File: config.mk
export PLATFORM = asap7
export DESIGN_NAME = timer_counter
export DESIGN_NICKNAME = d
export VERILOG_FILES = /design/src/rtl/timer_counter.sv
export SDC_FILE = /design/constraint.sdc
export NUM_CORES = 1
export LEC_CHECK = 0
export BUFFER_PORTS_ARGS = -buffer_cell BUFx2_ASAP7_75t_R
export CAP_MARGIN = 15
export CELL_PAD_IN_SITES_DETAIL_PLACEMENT = 0
export CELL_PAD_IN_SITES_GLOBAL_PLACEMENT = 1
export CORE_UTILIZATION = 44
export CORNER = WC
export DETAILED_ROUTE_END_ITERATION = 7
export MAX_ROUTING_LAYER = M5
export PLACE_DENSITY_LB_ADDON = 0.25
export SETUP_SLACK_MARGIN = 10.0
export SYNTH_ARGS = -nofsm -noshare
export SYNTH_HDL_FRONTEND = slang
export SYNTH_SLANG_ARGS = --single-unit
export TNS_END_PERCENT = 100
File: constraint.sdc
# times in ps, capacitances in fF
create_clock -name clk -period 580 [get_ports clk]
set_clock_uncertainty 15 [all_clocks]
set_input_delay 29 -clock clk [delete_from_list [all_inputs] [get_ports clk]]
set_output_delay 29 -clock clk [all_outputs]
set_load 0.5 [all_outputs]
File: src/rtl/timer_counter.sv
// Memory-mapped down-counting timer with one-shot and auto-reload modes.
// Register map on Addr[3:2]: 0 CTRL, 1 PRESET, 2 COUNT (read-only), 3 reads zero.
module timer_counter #(
  parameter logic [31:0] PRESET_RESET = 32'h0000_0000
) (
  input  logic        clk,
  input  logic        reset,
  input  logic [31:0] Addr,
  input  logic        WE,
  input  logic [31:0] DataIn,
  output logic [31:0] DataOut,
  output logic        IRQ
);

  typedef enum logic [1:0] {
    S_IDLE = 2'd0,
    S_LOAD = 2'd1,
    S_CNT  = 2'd2,
    S_INT  = 2'd3
  } state_t;

  localparam logic [1:0] REG_CTRL   = 2'd0;
  localparam logic [1:0] REG_PRESET = 2'd1;
  localparam logic [1:0] REG_COUNT  = 2'd2;

  state_t      state_q;
  logic        enable_q;
  logic [1:0]  mode_q;
  logic        im_q;
  logic [31:0] preset_q;
  logic [31:0] count_q;
  logic        irqPending_q;

  logic ctrlWr;
  logic presetWr;
  logic unusedAddrBits;

  assign ctrlWr         = WE && (Addr[3:2] == REG_CTRL);
  assign presetWr       = WE && (Addr[3:2] == REG_PRESET);
  assign unusedAddrBits = ^{Addr[31:4], Addr[1:0]};

  // CPU writes come after the FSM case so they override FSM updates in the same edge.
  always_ff @(posedge clk) begin
    if (reset) begin
      state_q      <= S_IDLE;
      enable_q     <= 1'b0;
      mode_q       <= 2'd0;
      im_q         <= 1'b0;
      preset_q     <= PRESET_RESET;
      count_q      <= 32'd0;
      irqPending_q <= 1'b0;
    end else begin
      case (state_q)
        S_IDLE: begin
          if (enable_q) state_q <= S_LOAD;
        end
        S_LOAD: begin
          count_q <= preset_q;
          state_q <= S_CNT;
        end
        S_CNT: begin
          if (!enable_q) begin
            state_q <= S_IDLE;
          end else if (count_q > 32'd1) begin
            count_q <= count_q - 32'd1;
          end else begin
            count_q      <= 32'd0;
            irqPending_q <= 1'b1;
            state_q      <= S_INT;
          end
        end
        S_INT: begin
          if (mode_q == 2'd1) begin
            irqPending_q <= 1'b0;
            state_q      <= S_LOAD;
          end else begin
            enable_q <= 1'b0;
            state_q  <= S_IDLE;
          end
        end
        default: state_q <= S_IDLE;
      endcase

      if (ctrlWr) begin
        enable_q <= DataIn[0];
        mode_q   <= DataIn[2:1];
        im_q     <= DataIn[3];
      end
      if (presetWr) preset_q <= DataIn;
      if (ctrlWr || presetWr) irqPending_q <= 1'b0;
    end
  end

  always_comb begin
    DataOut = 32'd0;
    case (Addr[3:2])
      REG_CTRL:   DataOut = {28'd0, im_q, mode_q, enable_q};
      REG_PRESET: DataOut = preset_q;
      REG_COUNT:  DataOut = count_q;
      default:    DataOut = 32'd0;
    endcase
  end

  assign IRQ = im_q & irqPending_q;

endmodule

==> qor.txt, run 1 <==
Wire length on M4: 87 um
Mapped Area: 66.7 um^2
# nets final: 674
Post-DP Area: 69.5 um^2
Crit-path slowest cell: DFFHQNx1
Largest vdd supply drop: 0.000974 V
Fin crit share: 87.6%
DPL Wire Length: 971 um
First-pass GRT wire length: 2380 um
Worst path top cell family by delay: simple AND/OR/NAND/NOR gates
Power Density: 3560 mW/mm^2
Max layer used: M5
Area Overhead vs Synth: 13.8%
Hold Path End: enable_q
Cell row count: 45
Worst Max-Slew Pin Slew: 226 ps
Post-CTS Setup Inserts: 0
Yosys reg bits: 71
Synth area leader: DFFHQNx1
Worst Hold Launch: WE
Largest cells by area after synthesis: DFFHQNx1 31%, BUFx2 8.0%, OA211x2 7.5%
Clock slew at reported path FFs: 32 ps
Worst setup path class: reg2reg
Min-delay worst type: in2reg
Syn_area_per_cell: 0.128 um^2
Chip width: 14.3 um
Fin area: 75.9 um^2
Syn Nets: 588
FF-to-FF Start: count_q[12]
Ys Warns: 1
Vias: 5,159
Final setup violation count: 0
Fin. Hold Viols: 0
Share of layout cells above drive strength 1: 43.4%
CTS H-tree lvls: 3
CP Cell Sequence: AND3x1, AND4x2, AO31x2, BUFx5, AOI21x1, OA211x2
Wl on M2: 591 um
Vias in the first global route: 4,962
1st-iter DRT viols: 117
Worst Reg-to-Reg Cells: 6
Crit. End Element: register
Crit. Startpoint: count_q[12]
ANT nets after route: 0
Die height: 14.3 um
Startpoint types: register
Peak Freq: 1970 MHz
Die area: 205 um^2
Number of vias per cell: 7.37
Relative slew slack: 29.4%
Sink Count: 71
Post-synth top flop: DFFHQNx1
Port Buffer Count: 69
Worst-path maximum fanout: 25
Fin. max-slew vios: 0
Pre-antenna DRT Iters: 4
Core area: 149 um^2
Critical Path Max Stage Delay: 108 ps
Sum Neg Setup Slack: 0 ps
DRC Markers: 0
Area share of the largest cell type after synthesis: 31.0%
Fillers: 833
CTS tree: built
Routed wire length: 1440 um
Tmin final: 508 ps
Synth async-reset ratio: 0%
Netlist cell types: 31
Critical Path RT: 650 ps
Reg2reg setup slack: 72 ps
Critical path arrival: 578 ps
Initial core utilization: 44.8%
M3 wire length: 705 um
Post-layout util: 51.0%
Worst skew pair latency: 93 ps
Routability cong.: 0.568
ANT cells: 0
DR WL/cell: 2.06 um
Total GRT Usage: 11.5%
CTS root buffer: BUFx4
Num CTS Buffers: 9
Cells after Synth: 521
Hold depth: 4
Sequential-to-total area share from yosys stat: 31.0%
Max-cap viol count: 0
Maximum buffer depth of the clock tree: 2
Grt total ovfl: 0
Number of placed I/O pins: 100
Reg2Reg Capture Point: count_q[30]
RSZ-0062 raised after global routing: no
Largest net degree at the start of global routing: 46
Static leakage: 1040 nW
Status: finished clean
Worst Path Buf+Inv: 1
==> cell type report <==
type                            instances  area (um^2)  share of cell area (%)
Inverter                               28         1.24                    1.63
Multi-Input combinational cell        336         38.0                    50.0
Clock buffer                           14         1.55                    2.04
Timing Repair Buffer                  161         11.8                    15.6
Sequential cell                        71         20.7                    27.3
Tap cell                               90         2.62                    3.46
==> placed cells by master (no fill, tap or decap), types with 8 or more instances in the layout <==
master      n
BUFx4       9
DFFHQNx1   71
NAND2x1    48
XOR2x2      9
BUFx2     159
AND5x1     15
OAI22x1    33
INVx1      27
AOI211x1   14
AO21x1     43
AOI21x1    18
AND4x1     18
NOR2x1      8
OA211x2    43
OA21x2     17
AND3x1     21
AND2x2     12
==> synthesized netlist by cell type (all sizes together) (3+ instances only) <==
| cell type | instances |
|---|---|
| AND4 | 20 |
| AND2 | 12 |
| NAND3 | 3 |
| OR3 | 7 |
| AOI221 | 7 |
| OAI22 | 33 |
| OA21 | 17 |
| AOI211 | 14 |
| AND3 | 21 |
| OAI21 | 7 |
| AO21 | 43 |
| XOR2 | 9 |
| BUF | 86 |
| INV | 28 |
| AOI21 | 18 |
| OA211 | 43 |
| NAND2 | 48 |
| AND5 | 15 |
| DFFHQN | 71 |
| NOR2 | 8 |
==> flip-flops by register name (all words and copies together) (netlist names) <==
name          flops
state_q           2
irqPending_q      1
mode_q            2
preset_q         32
count_q          32
enable_q          1
im_q              1
==> through the flow <==
step,setup slack [ps],hold WS [ps],power (mW),cells
after floorplan,121,50.7,0.187,521
after global placement,81.6,69.9,0.194,619
after detailed placement,83.3,70.1,0.194,619
after CTS,75.7,2.56,0.271,699
after global routing,52.7,1.60,0.280,700
final,72.1,10.4,0.271,700
==> timing repair <==
action	in CTS	in global routing
hold endpoints to repair	37	1
resized for setup	0	0
hold buffers	66	1
==> where the power goes <==
| group | total [mW] | switching (mW) | internal [mW] |
|---|---|---|---|
| Sequential | 0.125 | 0.00509 | 0.120 |
| Clock | 0.0749 | 0.0379 | 0.0370 |
| Combinational | 0.0706 | 0.0329 | 0.0369 |
| Total | 0.271 | 0.0759 | 0.194 |
==> per-layer routing <==
metal  up-vias  global-route usage [%]
M2        2832                    19.8
M3         221                    17.5
M1        2048                       -
M7           -                       -
M6           0                       -
M4          58                    2.39
M5           0                    3.45
==> cells by family after synthesis <==
family / Yosys count / share of synthesized area [%]
AND/OR/NAND/NOR: 136 / 19.3
XOR/XNOR: 11 / 2.65
buffers and inverters: 114 / 12.0
flip-flops: 71 / 31.0
AO/OA/AOI/OAI: 189 / 34.9
==> how the worst max path moves through the flow <==
| stage | to | depth (start not counted) | slack, ps |
|---|---|---|---|
| 6_report | count_q[30] | 6 | 72 |
| 4_1_cts | count_q[30] | 6 | 76 |
| 3_3_place_gp | count_q[25] | 6 | 82 |
| 3_5_place_dp | count_q[17] | 6 | 83 |
| 2_1_floorplan | count_q[21] | 8 | 121 |
| 5_1_grt | count_q[30] | 6 | 53 |
==> worst register-to-register path, stage delays in order, from the launching register on <==
cell and delay, ps:
DFFHQNx1 108, AND3x1 85, AND4x2 84, AO31x2 56
BUFx5 70, AOI21x1 32, OA211x2 51
No activity file was read; power rests on OpenSTA's default activity.
==> run 2, diff against run 1 <==
==> constraint.sdc (replaced) <==
# times in ps, capacitances in fF
create_clock -name clk -period 580 [get_ports clk]
set_clock_uncertainty 15 [all_clocks]
set_input_delay 58 -clock clk [delete_from_list [all_inputs] [get_ports clk]]
set_output_delay 58 -clock clk [all_outputs]
set_load 0.5 [all_outputs]
==> qor.txt, run 2 (synthesis results as in run 1) <==
Fin. max-slew vios: 0 (unchanged)
CTS H-tree lvls: 3 (unchanged)
Total GRT Usage: 11.2% (was 11.5%)
Placed Cells: 625 (was 619)
Static leakage: 1010 nW (was 1040 nW)
Core area: 149 um^2 (unchanged)
Largest net degree at the start of global routing: 46 (unchanged)
Area Overhead vs Synth: 10.6% (was 13.8%)
Biggest regs: count_q (32), preset_q (32) (unchanged)
Reg2reg setup slack: 67 ps (was 72 ps)
Post-layout util: 49.5% (was 51.0%)
Fin crit share: 88.5% (was 87.6%)
Vias: 5,039 (was 5,159)
Post-place setup slack: 73.9 ps (was 83.3 ps)
Die height: 14.3 um (unchanged)
Worst Max-Slew Pin Slew: 226 ps (about the same)
Min-delay worst type: in2reg (unchanged)
Number of vias per cell: 7.52 (was 7.37)
DR WL/cell: 2.11 um (was 2.06 um)
Wire length on M4: 73 um (was 87 um)
Comb pwr share: 25.5% (was 26.1%)
DRC Markers: 0 (unchanged)
Tmin final: 513 ps (was 508 ps)
Relative slew slack: 29.4% (about the same)
Final setup violation count: 0 (unchanged)
Crit. path cell count: 6 (unchanged)
Clock power frac: 27.7% (about the same)
Maximum buffer depth of the clock tree: 2 (unchanged)
Number of placed I/O pins: 100 (unchanged)
Cell repeated most along the worst path: AND4x1
Final worst slack: 66.8 ps (was 72.1 ps)
Vias in the first global route: 4,908 (was 4,962)
Wl on M2: 599 um (was 591 um)
Switch Pwr: 74.6 uW (was 75.9 uW)
CTS tree: built (unchanged)
Critical Path RT: 651 ps (was 650 ps)
Worst Reg-to-Reg Cells: 6 (unchanged)
Worst setup path class: reg2reg (unchanged)
Initial core utilization: 44.8% (unchanged)
Crit. End Element: register (unchanged)
Crit-path slowest cell: AND4x1 (was DFFHQNx1)
Sum Neg Setup Slack: 0 ps (unchanged)
Fin area: 73.8 um^2 (was 75.9 um^2)
Routability cong.: 0.570 (was 0.568)
Commonest non-fill, non-tap cell in the layout: BUFx2 (unchanged)
Int Pwr: 192 uW (was 194 uW)
Largest vdd supply drop: 0.00121 V (was 0.000974 V)
Num CTS Buffers: 9 (unchanged)
1st-iter DRT viols: 82 (was 117)
Startpoint types: register (unchanged)
Die area: 205 um^2 (unchanged)
Fin. Hold Viols: 0 (unchanged)
CTS root buffer: BUFx4 (unchanged)
Crit. Startpoint: count_q[3] (was count_q[12])
Power, Total: 267 uW (was 271 uW)
Worst path top cell family by delay: simple AND/OR/NAND/NOR gates (unchanged)
Post-DP Area: 69.9 um^2 (was 69.5 um^2)
Clock slew at reported path FFs: 32 ps (about the same)
Peak Freq: 1950 MHz (was 1970 MHz)
FF-to-FF Start: count_q[3] (was count_q[12])
Cell row count: 45 (unchanged)
WHS: 13.9 ps (was 10.4 ps)
Grt total ovfl: 0 (unchanged)
M3 wire length: 693 um (was 705 um)
ANT cells: 0 (unchanged)
DPL Wire Length: 984 um (was 971 um)
Post-CTS Setup Inserts: 0 (unchanged)
Max-cap viol count: 0 (unchanged)
Sink Count: 71 (unchanged)
Port Buffer Count: 69 (unchanged)
Share of layout cells above drive strength 1: 40.5% (was 43.4%)
Status: finished clean (unchanged)
Crit path to: count_q[17] (was count_q[30])
Most frequent cells in the layout: 128 x BUFx2, 71 x DFFHQNx1, 48 x NAND2x1 (was 159 x BUFx2, 71 x DFFHQNx1, 48 x NAND2x1)
Worst Path Buf+Inv: 1 (unchanged)
CP Cell Sequence: AND4x1, AND3x1, BUFx2, AND4x1, OAI21x1, OA211x2 (was AND3x1, AND4x2, AO31x2, BUFx5, AOI21x1, OA211x2)
Chip width: 14.3 um (unchanged)
Critical path arrival: 585 ps (was 578 ps)
Critical Path Max Stage Delay: 111 ps (was 108 ps)
Routed wire length: 1420 um (was 1440 um)
Power Density: 3620 mW/mm^2 (was 3560 mW/mm^2)
ANT nets after route: 0 (unchanged)
Pre-antenna DRT Iters: 4 (unchanged)
Switching Fraction: 27.9% (was 28.0%)
Post-Layout Cell Count: 670 (was 700)
Worst-path maximum fanout: 11 (was 25)
# nets final: 645 (was 674)
Worst skew pair latency: 91 ps (was 93 ps)
Reg2Reg Capture Point: count_q[17] (was count_q[30])
Flop pwr share: 46.8% (was 46.2%)
First-pass GRT wire length: 2340 um (was 2380 um)
RSZ-0062 raised after global routing: no (unchanged)
## run 2: cell count changes in the layout (fill, tap and decap cells not counted)
cell    delta
BUFx2     -31
BUFx4f     +1
BUFx5      -1
BUFx6f     +1
## run 2: how the worst min path moves through the flow
stage | from | endpoint | slack [ps] | cells past startpoint
global placement | count_q[5] | count_q[5] | 91 | 1
CTS | WE | enable_q | 10 | 3
detailed placement | count_q[5] | count_q[5] | 91 | 1
global route | WE | enable_q | 7 | 3
finish | WE | enable_q | 14 | 3
floorplan | DataIn[0] | enable_q | 80 | 2
## run 2: metal layers
layer | share of wire [%] | vias up | global-route usage, %
M1 | - | 1989 | -
M2 | 42 | 2777 | 19.8
M3 | 49 | 215 | 17.0
M4 | 5.2 | 58 | 1.84
M5 | 3.6 | 0 | 3.31
M6 | 0 | 0 | -
M7 | 0 | - | -
## run 2: power by group through the flow
stage          sequential, mW  combinational [mW]  clock [mW]
6_report                0.125              0.0683      0.0740
3_5_place_dp            0.129              0.0651           0
4_1_cts                 0.125              0.0682      0.0752
3_3_place_gp            0.129              0.0647           0
5_1_grt                 0.125              0.0716      0.0788
2_1_floorplan           0.129              0.0578           0
## run 2: final cells by class
class | count | area [um^2]
Fill cell | 812 | 75.1
Multi-Input combinational cell | 336 | 38.0
Sequential cell | 71 | 20.7
Timing Repair Buffer | 132 | 9.75
Tap cell | 90 | 2.62
Clock buffer | 13 | 1.52
Inverter | 28 | 1.24
## run 2: timing repair
action	CTS	global route
hold endpoints to repair	35	0
gates resized for setup	0	0
hold buffers	32	0
## run 2: worst min-delay path, stage by stage
cell and delay, ps:
BUFx2 24, AND4x1 26, OA21x2 34
==> run 3, diff against run 2 <==
--- a/config.mk
+++ b/config.mk
@@ -13,7 +13,7 @@
 export CORNER = WC
 export DETAILED_ROUTE_END_ITERATION = 7
 export MAX_ROUTING_LAYER = M5
-export PLACE_DENSITY_LB_ADDON = 0.25
+export PLACE_DENSITY = 0.85
 export SETUP_SLACK_MARGIN = 10.0
 export SYNTH_ARGS = -nofsm -noshare
 export SYNTH_HDL_FRONTEND = slang
==> qor.txt, run 3 (synthesis results as in run 1) <==
Status: finished clean (unchanged)
Crit. End Element: register (unchanged)
First-pass GRT wire length: 2310 um (was 2340 um)
Sum Neg Setup Slack: 0 ps (unchanged)
Sink Count: 71 (unchanged)
Pre-antenna DRT Iters: 4 (unchanged)
Fin crit share: 89.3% (was 88.5%)
CTS root buffer: BUFx4 (unchanged)
Die height: 14.3 um (unchanged)
Worst skew pair latency: 94 ps (was 91 ps)
Switching Fraction: 27.9% (about the same)
Comb pwr share: 24.6% (was 25.5%)
Vias in the first global route: 4,968 (was 4,908)
Die area: 205 um^2 (unchanged)
ANT nets after route: 0 (unchanged)
Fin. max-slew vios: 0 (unchanged)
WHS: 12.2 ps (was 13.9 ps)
Fillers: 769 (was 812)
Port Buffer Count: 69 (unchanged)
CTS tree: built (unchanged)
Worst setup path class: reg2reg (unchanged)
Switch Pwr: 77.4 uW (was 74.6 uW)
Post-CTS Setup Inserts: 0 (unchanged)
DRC Markers: 0 (unchanged)
Seq. cell area: 20.7 um^2 (unchanged)
Maximum buffer depth of the clock tree: 2 (unchanged)
Critical Path Max Stage Delay: 109 ps (was 111 ps)
Worst Max-Slew Pin Slew: 231 ps (was 226 ps)
Max-cap viol count: 0 (unchanged)
Relative slew slack: 27.7% (was 29.4%)
Clock slew at reported path FFs: 34 ps (was 32 ps)
Total GRT Usage: 11.1% (was 11.2%)
Placed Cells: 624 (was 625)
Routed wire length: 1410 um (was 1420 um)
1st-iter DRT viols: 89 (was 82)
Commonest non-fill, non-tap cell in the layout: BUFx2 (unchanged)
Number of vias per cell: 7.47 (was 7.52)
CTS H-tree lvls: 3 (unchanged)
Final setup violation count: 0 (unchanged)
Worst-path maximum fanout: 16 (was 11)
Crit-path slowest cell: DFFHQNx1 (was AND4x1)
Share of layout cells above drive strength 1: 40.7% (was 40.5%)
Multi-input logic area: 38.0 um^2 (unchanged)
Fin. Hold Viols: 0 (unchanged)
Static leakage: 1020 nW (was 1010 nW)
Core area: 149 um^2 (unchanged)
Num CTS Buffers: 9 (unchanged)
Power Density: 3740 mW/mm^2 (was 3620 mW/mm^2)
Number of placed I/O pins: 100 (unchanged)
Chip width: 14.3 um (unchanged)
Clock power frac: 30.4% (was 27.7%)
Most frequent cells in the layout: 127 x BUFx2, 71 x DFFHQNx1, 48 x NAND2x1 (was 128 x BUFx2, 71 x DFFHQNx1, 48 x NAND2x1)
RSZ-0062 raised after global routing: no (unchanged)
Fin area: 74.1 um^2 (was 73.8 um^2)
Post-DP Area: 69.9 um^2 (unchanged)
Tmin final: 518 ps (was 513 ps)
Flop pwr share: 45.0% (was 46.8%)
ANT cells: 0 (unchanged)
CP Cell Sequence: AND3x1, AND4x2, AO31x2, BUFx3, OAI21x1, OA211x2 (was AND4x1, AND3x1, BUFx2, AND4x1, OAI21x1, OA211x2)
Int Pwr: 199 uW (was 192 uW)
Initial core utilization: 44.8% (unchanged)
Grt total ovfl: 0 (unchanged)
DPL Wire Length: 961 um (was 984 um)
Startpoint types: register (unchanged)
Largest vdd supply drop: 0.00127 V (was 0.00121 V)
Biggest regs: count_q (32), preset_q (32) (unchanged)
Vias: 5,022 (was 5,039)
Cell row count: 45 (unchanged)
Post-Layout Cell Count: 672 (was 670)
# nets final: 644 (was 645)
DR WL/cell: 2.10 um (was 2.11 um)
Area Overhead vs Synth: 11.2% (was 10.6%)
Routability cong.: 0.598 (was 0.570)
Critical Path RT: 655 ps (was 651 ps)
Critical path arrival: 593 ps (was 585 ps)
Min-delay worst type: in2reg (unchanged)
Largest net degree at the start of global routing: 46 (unchanged)
Peak Freq: 1930 MHz (was 1950 MHz)
[run 3: cell types whose count changed in the layout (fill, tap and decap cells not counted)]
cell / previous run / this run
BUFx10: 2 / 3
BUFx2: 128 / 127
INVx3: 0 / 1
BUFx6f: 1 / 2
[run 3: routing by layer]
metal	wire, um	vias to the layer above	track usage [%]
M3	691	257	16.8
M4	104	63	2.66
M7	0	-	-
M5	52	0	2.93
M2	561	2712	19.0
M6	0	0	-
M1	-	1990	-
[run 3: per-stage QoR]
| step | setup WS, ps | total power, mW | utilization [%] |
|---|---|---|---|
| finish | 62.0 | 0.277 | 49.8 |
| detailed placement | 68.6 | 0.194 | 47.0 |
| global route | 45.5 | 0.286 | 49.8 |
| global placement | 69.1 | 0.194 | 47.0 |
| floorplan | 121 | 0.187 | - |
| CTS | 63.2 | 0.278 | 49.8 |
[run 3: path summary, 6_finish.rpt]
kind	start	to	slack (ps)	cells past startpoint
hold / removal	WE	enable_q	12	3
hold reg to reg	count_q[5]	count_q[5]	93	1
setup / recovery	count_q[12]	count_q[22]	62	6
setup reg to reg	count_q[12]	count_q[22]	62	6
[run 3: power groups by stage]
| stage | Sequential, mW | Clock [mW] | Combinational, mW |
|---|---|---|---|
| 6_report | 0.125 | 0.0844 | 0.0683 |
| 5_1_grt | 0.125 | 0.0886 | 0.0719 |
| 4_1_cts | 0.125 | 0.0849 | 0.0682 |
| 3_5_place_dp | 0.129 | 0 | 0.0651 |
| 3_3_place_gp | 0.129 | 0 | 0.0646 |
| 2_1_floorplan | 0.129 | 0 | 0.0578 |
[run 3: area by class of cell]
cell class	count	share of cell area [%]
Inverter	28	1.67
Clock buffer	15	2.42
Sequential cell	71	27.9
Tap cell	90	3.54
Multi-Input combinational cell	336	51.2
Timing Repair Buffer	131	13.2
Clock inverter	1	0.0983
[run 3: what timing repair did]
action	4_1_cts	5_1_grt
endpoints found under the hold margin	35	0
resized for setup	0	0
hold buffers	32	0
[run 3: critical path: cells and delay by family, from the launching register on]
family	cells	cell delay, ps
simple gates	2	167
flops	1	109
compound gates	3	156
buf+inv	1	64
